<file path="src/rtl/usb_rx_rcu.sv">
// usb_rx_rcu: receive control unit for the USB full-speed RX path.
// Checks the SYNC byte, strobes one FIFO write per data byte, and separates
// clean end-of-packet from errors. r_error stays set until the next packet
// starts.
// Optional feature macro: USB_RX_RCU_BYTE_CNT_EN adds the byte_cnt output, a
// saturating count of the data bytes written in the current packet.
module usb_rx_rcu #(
  parameter int                 DATA_W    = 8,
  parameter logic [DATA_W-1:0]  SYNC_BYTE = 'h80
) (
  input  logic              clk,
  input  logic              rst,
  input  logic              d_edge,
  input  logic              eop,
  input  logic              shift_enable,
  input  logic              byte_received,
  input  logic [DATA_W-1:0] rcv_data,
  output logic              rcving,
  output logic              w_enable,
`ifdef USB_RX_RCU_BYTE_CNT_EN
  output logic [7:0]        byte_cnt,
`endif
  output logic              r_error
);

  typedef enum logic [3:0] {
    IDLE, START, CHK_SYNC, RCV_BITS, STORE, BYTE_DONE,
    EOP_WAIT, ERR_WAIT, ERR_EOP, EIDLE
  } state_t;

  state_t state, nxt;

  // Next-state selection; outputs are registered from it so they always
  // reflect the state register and never follow an input combinationally.
  always_comb begin
    nxt = state;
    case (state)
      IDLE:      if (d_edge) nxt = START;
      START:     if (byte_received) nxt = CHK_SYNC;
      CHK_SYNC:  nxt = (rcv_data == SYNC_BYTE) ? RCV_BITS : ERR_WAIT;
      // A completed byte wins over a same-cycle EOP sample.
      RCV_BITS:  if (byte_received) nxt = STORE;
                 else if (shift_enable && eop) nxt = ERR_WAIT;
      STORE:     nxt = BYTE_DONE;
      BYTE_DONE: if (shift_enable) nxt = eop ? EOP_WAIT : RCV_BITS;
      EOP_WAIT:  if (d_edge) nxt = IDLE;
      ERR_WAIT:  if (shift_enable && eop) nxt = ERR_EOP;
      ERR_EOP:   if (d_edge) nxt = EIDLE;
      EIDLE:     if (d_edge) nxt = START;
      default:   nxt = IDLE;
    endcase
  end

  // State register and Moore outputs decoded from the state being entered.
  always_ff @(posedge clk or posedge rst) begin
    if (rst) begin
      state    <= IDLE;
      rcving   <= 1'b0;
      w_enable <= 1'b0;
      r_error  <= 1'b0;
    end else begin
      state    <= nxt;
      rcving   <= (nxt != IDLE) && (nxt != EIDLE);
      w_enable <= (nxt == STORE);
      r_error  <= (nxt == ERR_WAIT) || (nxt == ERR_EOP) || (nxt == EIDLE);
    end
  end

`ifdef USB_RX_RCU_BYTE_CNT_EN
  // Bytes stored this packet: cleared at packet start, saturates at 255,
  // and held after EOP so it can be read out between packets.
  always_ff @(posedge clk or posedge rst) begin
    if (rst)
      byte_cnt <= 8'd0;
    else if (nxt == START && state != START)
      byte_cnt <= 8'd0;
    else if (state == STORE && byte_cnt != 8'hFF)
      byte_cnt <= byte_cnt + 8'd1;
  end
`endif

endmodule
</file>
<file path="config.mk">
export PLATFORM = asap7
export DESIGN_NAME = usb_rx_rcu
export DESIGN_NICKNAME = d
export VERILOG_FILES = /design/src/rtl/usb_rx_rcu.sv
export SDC_FILE = /design/constraint.sdc
export NUM_CORES = 1
export LEC_CHECK = 0
export BUFFER_PORTS_ARGS = -buffer_cell BUFx2_ASAP7_75t_R
export CAP_MARGIN = 15
export CORE_AREA = 2.5 2.5 6.6 6.8
export CORNER = BC
export DETAILED_ROUTE_END_ITERATION = 6
export DIE_AREA = 0 0 9.1 9.3
export PLACE_DENSITY = 0.8
export SYNTH_ARGS = -nofsm -noshare
export SYNTH_HDL_FRONTEND = slang
export SYNTH_SLANG_ARGS = --single-unit
</file>
<file path="constraint.sdc">
# times in ps, capacitances in fF
create_clock -name clk -period 340 [get_ports clk]
set_clock_uncertainty 20 [all_clocks]
set_input_delay 0 -clock clk [delete_from_list [all_inputs] [get_ports clk]]
set_output_delay 0 -clock clk [all_outputs]
set_load 5 [all_outputs]
</file>
==> results of run 1 <==
==> cell type report <==
| cell class | instances | area (µm²) |
|---|---|---|
| Multi-Input combinational cell | 39 | 3.98 |
| Inverter | 13 | 0.569 |
| Clock buffer | 4 | 0.292 |
| Tap cell | 30 | 0.875 |
| Timing Repair Buffer | 24 | 1.75 |
| Sequential cell | 7 | 2.65 |
| Fill cell | 96 | 5.98 |
| Tie cell | 7 | 0.306 |
==> final timing paths <==
check	startpoint	to	slack [ps]	cells past startpoint
worst max-delay path	state[2]	rcving	125	6
worst min-delay path	rst	w_enable	-0.5	6
worst max register to register	state[2]	rcving	125	6
worst min register to register	state[3]	state[1]	67	2
max in group asynchronous	rst	state[3]	287	6
min in group clk	byte_received	state[1]	0.8	5
==> stage by stage <==
stage	hold WS [ps]	power, W	util (%)
6_report	-0.512	0.000210	63.6
5_1_grt	0.722	0.000217	63.6
4_1_cts	0.364	0.000210	63.6
3_5_place_dp	-11.5	0.000180	58.2
3_3_place_gp	-11.4	0.000179	58.2
2_1_floorplan	-22.6	0.000186	-
==> logic make-up after synthesis <==
group                  after synthesis
AND/OR/NAND/NOR                     25
buffers and inverters               19
AO/OA/AOI/OAI                       14
flip-flops                           7
other                                1
==> placed cells by master, fill, tap and decap left out, drive strengths merged <==
cell type  synthesis  layout
OR5                1       1
AND5               1       1
AO21               5       5
OAI21              1       1
OR3                3       3
AND2               3       3
TIEHI              1       7
OR4                1       1
AO22               1       1
DFFASRHQN          7       7
NOR2               3       3
AO211              1       1
AND4               2       2
OA21               1       1
AND3               4       4
NAND2              4       4
BUF                6      28
AO221              1       1
OR2                3       3
INV               13      13
OA211              4       4
==> where the power goes <==
group | total [W] | switching (W) | internal [W]
Combinational | 0.000118 | 0.0000551 | 0.0000631
Sequential | 0.0000641 | 0.0000200 | 0.0000441
Clock | 0.0000276 | 0.0000121 | 0.0000155
Total | 0.000210 | 0.0000872 | 0.000123
==> sequential cells by signal, summed over array words and instances (netlist names) <==
register / cells
w_enable: 1
state: 4
rcving: 1
r_error: 1
==> critical path, cell delays in order (launching register included) <==
cell and delay, ps:
DFFASRHQNx1 62, INVx1 27, AND5x1 31, BUFx2 14, OR2x2 17, OR2x2 15, OA21x2 14
==> timing repair <==
item,4_1_cts,5_1_grt
resized for setup,0,0
setup endpoints to repair,0,0
hold endpoints to repair,11,0
hold buffers,8,0
==> metal layers <==
metal | track usage (%) | wire length, µm | vias up
M7 | 0 | 0 | -
M6 | 0 | 0 | 0
M5 | 1.63 | 9 | 0
M4 | 1.89 | 29 | 10
M3 | 4.86 | 79 | 35
M2 | 4.15 | 53 | 301
M1 | - | - | 267
==> out/summary.txt, run 1 <==
post-synthesis compound-gate area fraction - 20.6%
RSZ-0062 raised after global routing - false
area of the mapped netlist - 7.92 µm²
Yosys warning total - 1
Pins Over Slew Limit - 0
Initial Utilization - 48.3%
top_reg_cell synth - DFFASRHQNx1
DR pass1 iterations - 2
vias per inst - 4.94
Rows - 15
chip height - 9.30 µm
endpoints failing setup - 0
Async SR Flop Fraction - 100%
CP arrival - 209 ps
worst hold-check path type - in -> async
failing checks - hold timing
grt total ovfl - 0
Post-CTS Setup Inserts - 0
Worst slew margin - 82.3%
Slew @ Worst Pin - 56.6 ps
first-pass GRT wire length - 267 µm
CTS max path bufs - 2
worst vdd ir - 0.00473 V
DR vias - 613
fin crit period - 215 ps
Detail Placement HPWL - 142 µm
area fraction of the dominant cell type after synthesis - 33.5%
clock-pin slew of the registers on the worst-case setup and hold paths - 12 ps
Port Buffers - 16
synth-to-layout area growth - 31.7%
Hold Slack - -0.512 ps
cell area after layout - 10.4 µm²
Synth top cells by count - INVx1, DFFASRHQNx1, AO21x1
Starting DRT DRC Count - 29
main area contributors after synthesis - DFFASRHQNx1, INVx1, OA211x2, AO21x1, BUFx6f
Placed Cells - 112
Final nets - 109
routability cong. - 0.468
Adder-Cell Fraction of Synth Area - 0%
syn_area_per_cell - 0.120 µm²
DR WL/cell - 1.37 µm
drt drc - 0
die area - 84.6 µm²
Clock Latency Late Sink - 28 ps
max-cap viol count - 0
non-filler instance count after layout - 124
Cells after Synth - 66
pre-CTS WS - 134 ps
cts bufs inserted - 3
CP Capture Type - flop
final WL - 170 µm
count of final hold-check violations - 6
Distinct cells, synth - 24
Total GRT Usage - 2.54%
post-synthesis xor/xnor area fraction - 0%
Pleak - 5.30 nW
combinational family with the most area after synthesis - simple AND/OR/NAND/NOR gates
TNS Setup - 0 ps
placed cell area - 9.55 µm²
vias in the first global route - 607
Clock Sinks - 7
fin crit share - 63.3%
Power Density - 20100 nW/µm²
Die Wd - 9.10 µm
Critical Path Start Type - flop
simple-gate share of the synthesized area - 29.7%
dominant cell type by area after synthesis - DFFASRHQNx1
Post-DRT Antenna Nets - 0
most common cell in the netlist - INVx1
Setup CP Type - reg -> reg
fraction of layout instances using a drive strength above 1 - 42.6%
CTS tree - built
Core ar. - 16.4 µm²
Yosys reg bits - 7
CP Data Required Time - 334 ps
Fmax achieved - 4650 MHz
final worst slack - 125 ps
status - finished with violations
clk root buf - BUFx2
Ant. Diodes - 0
Seq/Total Area, Yosys - 33.5%
worst-path fanout max - 8
IO Count - 17
pin count of the biggest net entering global routing - 11
H-tree levels - 1
Note: power is estimated with default switching activity, not from simulation.
==> inputs of run 2 (changes only) <==
CORE_AREA = 2.5 2.5 6.8 7   (was 2.5 2.5 6.6 6.8)
DIE_AREA = 0 0 9.3 9.5   (was 0 0 9.1 9.3)
PLACE_DENSITY = 0.77   (was 0.8)
clock period = 180 ps   (was 340 ps; I/O delays follow)
==> run 2 against run 1 <==
  * The flow finishes with violations (setup timing)
  * Power grew 110%
  * Via count grew 8.2%
  * First-iteration DRC count fell by 14%
  * Critical path depth stayed put
  * Cell area increased by 6.6%
  * Combinational power grew to 2.5 times the previous value
  * Hold slack improved by 3.0 ps
  * Maximum frequency grew 12%
==> out/summary.txt, run 2 (synthesis results as in run 1) <==
status - finished with violations (unchanged)
failing checks - setup timing (was hold timing)
Hold Slack - 2.45 ps (was -0.512 ps)
Rows - 15 (unchanged)
pre-CTS WS - -10.3 ps (was 134 ps)
fraction of layout instances using a drive strength above 1 - 47.0% (was 42.6%)
routability cong. - 0.484 (was 0.468)
CTS max path bufs - 2 (unchanged)
Post-DRT Antenna Nets - 0 (unchanged)
CP Capture Type - flop (unchanged)
Port Buffers - 16 (unchanged)
Pleak - 6.02 nW (was 5.30 nW)
cts bufs inserted - 3 (unchanged)
Clock Latency Late Sink - 27 ps (was 28 ps)
Die Wd - 9.30 µm (was 9.10 µm)
Final nets - 115 (was 109)
Detail Placement HPWL - 148 µm (was 142 µm)
final WL - 178 µm (was 170 µm)
Total GRT Usage - 2.56% (was 2.54%)
CP max-delay cell - DFFASRHQNx1 (unchanged)
die area - 88.4 µm² (was 84.6 µm²)
vias per inst - 5.10 (was 4.94)
grt total ovfl - 0 (unchanged)
Post-Route Utilization - 65.1% (was 63.6%)
Power Density - 40300 nW/µm² (was 20100 nW/µm²)
Ant. Diodes - 0 (unchanged)
FF-to-FF path depth - 6 (unchanged)
count of final hold-check violations - 0 (was 6)
CTS tree - built (unchanged)
DR WL/cell - 1.37 µm (about the same)
first-pass GRT wire length - 289 µm (was 267 µm)
Starting DRT DRC Count - 25 (was 29)
Setup CP Type - reg -> reg (unchanged)
Hold Path Cell Cnt - 5
worst-path fanout max - 8 (unchanged)
IO Count - 17 (unchanged)
CP Data Required Time - 174 ps (was 334 ps)
Worst Path Buf+Inv - 2 (unchanged)
H-tree levels - 1 (unchanged)
Initial Utilization - 46.4% (was 48.3%)
fin crit share - 106% (was 63.3%)
Critical Path Start Type - flop (unchanged)
Worst slew margin - 86.0% (was 82.3%)
most frequent cells in the layout - BUFx2, INVx1, DFFASRHQNx1, TIEHIx1, BUFx3 (was BUFx2, INVx1, DFFASRHQNx1, TIEHIx1, AO21x1)
synth-to-layout area growth - 40.3% (was 31.7%)
CP cell instances - BUFx6f -> INVx1 -> AO211x2 -> OA211x2 -> OR3x1 -> OA21x2 (was INVx1 -> AND5x1 -> BUFx2 -> OR2x2 -> OR2x2 -> OA21x2)
leading cell type in the layout, fill and taps excluded - BUFx2 (unchanged)
DR pass1 iterations - 2 (unchanged)
CP arrival - 185 ps (was 209 ps)
crit-path leading delay family - compound AO/OA/AOI/OAI gates (was simple AND/OR/NAND/NOR gates)
fin crit period - 191 ps (was 215 ps)
Crit path largest cell delay - 42 ps (was 62 ps)
clock-pin slew of the registers on the worst-case setup and hold paths - 10 ps (was 12 ps)
final worst slack - -11.5 ps (was 125 ps)
drt drc - 0 (unchanged)
pin count of the biggest net entering global routing - 9 (was 11)
Core ar. - 17.1 µm² (was 16.4 µm²)
fillers - 99 (was 96)
Crit. path cell count - 6 (unchanged)
Largest Register - state (unchanged)
clk root buf - BUFx2 (unchanged)
worst hold-check path type - in -> reg (was in -> async)
Clock Sinks - 7 (unchanged)
Final Power - 0.000448 W (was 0.000210 W)
number of flip-flops in the largest register - 4 (unchanged)
Slew @ Worst Pin - 44.7 ps (was 56.6 ps)
endpoints failing setup - 3 (was 0)
RSZ-0062 raised after global routing - true (was false)
Fmax achieved - 5220 MHz (was 4650 MHz)
Pins Over Slew Limit - 0 (unchanged)
worst vdd ir - 0.0114 V (was 0.00473 V)
chip height - 9.50 µm (was 9.30 µm)
max-cap viol count - 0 (unchanged)
DR vias - 663 (was 613)
vias in the first global route - 628 (was 607)
## run 2: cell types whose count changed in the layout (fill, tap and decap cells not counted), sizes merged
| cell | previous run | this run |
|---|---|---|
| BUF | 28 | 34 |
## run 2: final timing paths
kind / start / endpoint / slack (ps)
max: state[2] / rcving / -11
min: byte_received / state[1] / 2
max reg2reg: state[2] / rcving / -11
min reg2reg: state[3] / state[1] / 57
max in group asynchronous: rst / state[1] / 114
min in group asynchronous: rst / r_error / 12
## run 2: layer usage
| metal | GRT usage [%] | wire length [µm] |
|---|---|---|
| M7 | 0 | 0 |
| M4 | 3.04 | 38 |
| M5 | 0.936 | 5 |
| M3 | 4.80 | 80 |
| M6 | 0 | 0 |
| M2 | 3.93 | 54 |
## run 2: where the power goes
part	total (W)	internal, W	switching [W]
clock network	0.0000496	0.0000292	0.0000204
registers	0.0000994	0.0000833	0.0000162
logic	0.000299	0.000161	0.000137
## run 2: layout make-up
type                       instances  area, µm²  area share (%)
tap                               30      0.875            7.87
timing repair buffer              30       2.42            21.8
clock buffer                       4      0.292            2.62
inverter                          13      0.569            5.12
tie                                7      0.306            2.76
multi-input combinational         39       3.99            36.0
sequential                         7       2.65            23.9
## run 2: stage by stage
step	instance area, µm²	setup TNS [ps]	instances
final	11.1	-28.5	130
after global routing	11.1	-44.4	130
after CTS	11.0	-26.7	129
after detailed placement	10.2	-23.6	118
after global placement	10.2	-19.7	118
after floorplan	8.18	-27.8	72
## run 2: timing repair
| item | 4_1_cts | 5_1_grt |
|---|---|---|
| hold buffers | 6 | 0 |
| endpoints found under the hold margin | 10 | 0 |
| pin swaps | 3 | 2 |
| setup endpoints to repair | 3 | 4 |
| gates resized for setup | 0 | 1 |
| setup buffers | 1 | 1 |
## run 2: tightest hold or removal path, stage by stage
cell,delay [ps]
BUFx2,12
NAND2x1,9
OAI21x1,6
AO22x1,17
OR2x2,17
==> inputs of run 3 (changes only) <==
CORE_AREA = 2.5 2.5 6.6 6.8   (was 2.5 2.5 6.8 7)
DIE_AREA = 0 0 9.1 9.3   (was 0 0 9.3 9.5)
PLACE_DENSITY = 0.8   (was 0.77)
clock period = 179 ps   (was 180 ps; I/O delays follow)
==> run 3 against run 2 <==
  * The flow still finishes with violations (setup timing)
  * First-iteration DRC count up 52%
  * Critical path depth stayed put
  * Sequential share of layout area decreased by 0.28 points
  * Via count grew 3.0%
  * Clock-buffer cell count unchanged
  * Worst setup slack lost 2.2 ps
  * Clock power rose by 3%
==> out/summary.txt, run 3 (synthesis results as in run 1) <==
Clock Latency Late Sink - 27 ps (about the same)
Core ar. - 16.4 µm² (was 17.1 µm²)
Final Power - 0.000457 W (was 0.000448 W)
Ant. Diodes - 0 (unchanged)
worst-path fanout max - 8 (unchanged)
RSZ-0062 raised after global routing - true (unchanged)
die area - 84.6 µm² (was 88.4 µm²)
worst hold-check path type - in -> async (was in -> reg)
max-cap viol count - 0 (unchanged)
most frequent cells in the layout - BUFx2, INVx1, DFFASRHQNx1, TIEHIx1 (was BUFx2, INVx1, DFFASRHQNx1, TIEHIx1, BUFx3)
Final nets - 115 (unchanged)
Critical Path Start Type - flop (unchanged)
CTS tree - built (unchanged)
Setup CP Type - reg -> reg (unchanged)
CP Capture Type - flop (unchanged)
Hold Slack - 1.67 ps (was 2.45 ps)
vias per inst - 5.25 (was 5.10)
CTS max path bufs - 2 (unchanged)
Slew @ Worst Pin - 37.4 ps (was 44.7 ps)
Rows - 15 (unchanged)
synth-to-layout area growth - 42.0% (was 40.3%)
drt drc - 0 (unchanged)
Starting DRT DRC Count - 38 (was 25)
H-tree levels - 1 (unchanged)
fin crit period - 193 ps (was 191 ps)
Detail Placement HPWL - 152 µm (was 148 µm)
CP arrival - 196 ps (was 185 ps)
Worst slew margin - 88.3% (was 86.0%)
chip height - 9.30 µm (was 9.50 µm)
final WL - 186 µm (was 178 µm)
first-pass GRT wire length - 287 µm (was 289 µm)
pin count of the biggest net entering global routing - 10 (was 9)
IO Count - 17 (unchanged)
CP Data Required Time - 182 ps (was 174 ps)
TNS Setup - -30.4 ps (was -28.5 ps)
failing checks - setup timing (unchanged)
pre-CTS WS - -13.8 ps (was -10.3 ps)
DR vias - 683 (was 663)
fraction of layout instances using a drive strength above 1 - 47.0% (unchanged)
Clock Sinks - 7 (unchanged)
count of final hold-check violations - 0 (unchanged)
Fmax achieved - 5190 MHz (was 5220 MHz)
Port Buffers - 16 (unchanged)
DR pass1 iterations - 2 (unchanged)
number of flip-flops in the largest register - 4 (unchanged)
grt total ovfl - 0 (unchanged)
Die Wd - 9.10 µm (was 9.30 µm)
Pleak - 6.31 nW (was 6.02 nW)
final worst slack - -13.6 ps (was -11.5 ps)
endpoints failing setup - 3 (unchanged)
DR WL/cell - 1.43 µm (was 1.37 µm)
Post-DRT Antenna Nets - 0 (unchanged)
fin crit share - 108% (was 106%)
Largest Register - state (unchanged)
Pins Over Slew Limit - 0 (unchanged)
leading cell type in the layout, fill and taps excluded - BUFx2 (unchanged)
routability cong. - 0.476 (was 0.484)
clock-pin slew of the registers on the worst-case setup and hold paths - 11 ps (was 10 ps)
Initial Utilization - 48.3% (was 46.4%)
vias in the first global route - 660 (was 628)
Power Density - 40700 nW/µm² (was 40300 nW/µm²)
clk root buf - BUFx2 (unchanged)
status - finished with violations (unchanged)
cts bufs inserted - 3 (unchanged)
Total GRT Usage - 2.69% (was 2.56%)
worst vdd ir - 0.0108 V (was 0.0114 V)
[run 3: cell types whose count changed in the layout (fill, tap and decap cells not counted)]
cell	delta
AO21x1	+1
AO21x2	-1
BUFx2	-1
BUFx3	-1
BUFx6f	+2
INVx1	-1
INVx2	+1
[run 3: cell type report]
type	count	area (µm²)
Inverter	13	0.583
Clock buffer	4	0.292
Tap cell	30	0.875
Sequential cell	7	2.65
Tie cell	7	0.306
Fill cell	91	5.16
Timing Repair Buffer	30	2.55
Multi-Input combinational cell	39	3.98
[run 3: what timing repair did]
action | in CTS | in global routing
cloned | 0 | 0
endpoints found under the hold margin | 10 | 0
pin swaps | 2 | 0
setup endpoints to repair | 4 | 4
resized for setup | 0 | 1
setup buffers | 1 | 2
hold buffers | 5 | 0
[run 3: where the power goes]
| part | switching, W | internal (W) | leakage (nW) | total, W |
|---|---|---|---|---|
| Clock | 0.0000217 | 0.0000294 | 0.174 | 0.0000511 |
| Combinational | 0.000148 | 0.000165 | 5.35 | 0.000312 |
| Sequential | 0.0000103 | 0.0000836 | 0.790 | 0.0000939 |
| Total | 0.000180 | 0.000278 | 6.31 | 0.000457 |
[run 3: critical path, cell delays in order, from the launching register on]
cell         delay (ps)
DFFASRHQNx1          43
BUFx6f               18
AND2x4               15
OR3x1                18
OA211x2              30
OR3x1                25
OA21x2               19
[run 3: per-stage QoR]
stage / std cells / utilization (%) / area (µm²)
2_1_floorplan: 72 / - / 8.18
3_5_place_dp: 118 / 62.5 / 10.2
5_1_grt: 130 / 68.5 / 11.2
3_3_place_gp: 118 / 62.5 / 10.2
6_report: 130 / 68.5 / 11.2
4_1_cts: 128 / 67.0 / 11.0
[run 3: path summary, 6_finish.rpt]
| kind | from | end | slack (ps) | depth (start not counted) |
|---|---|---|---|---|
| setup / recovery | state[2] | rcving | -14 | 6 |
| hold / removal | rst | state[2] | 2 | 6 |
| setup reg to reg | state[2] | rcving | -14 | 6 |
| hold reg to reg | state[1] | state[1] | 68 | 4 |
| max in group asynchronous | rst | state[1] | 124 | 6 |
| min in group clk | shift_enable | state[3] | 2 | 4 |
[run 3: metal layers]
| metal | vias up | share of wire (%) | wire [µm] | global-route usage (%) |
|---|---|---|---|---|
| M7 | - | 0 | 0 | 0 |
| M6 | 0 | 0 | 0 | 0 |
| M5 | 2 | 4.8 | 9 | 1.63 |
| M4 | 8 | 20 | 37 | 2.53 |
| M3 | 38 | 47 | 87 | 4.86 |
| M2 | 356 | 28 | 52 | 4.36 |
| M1 | 279 | - | - | - |
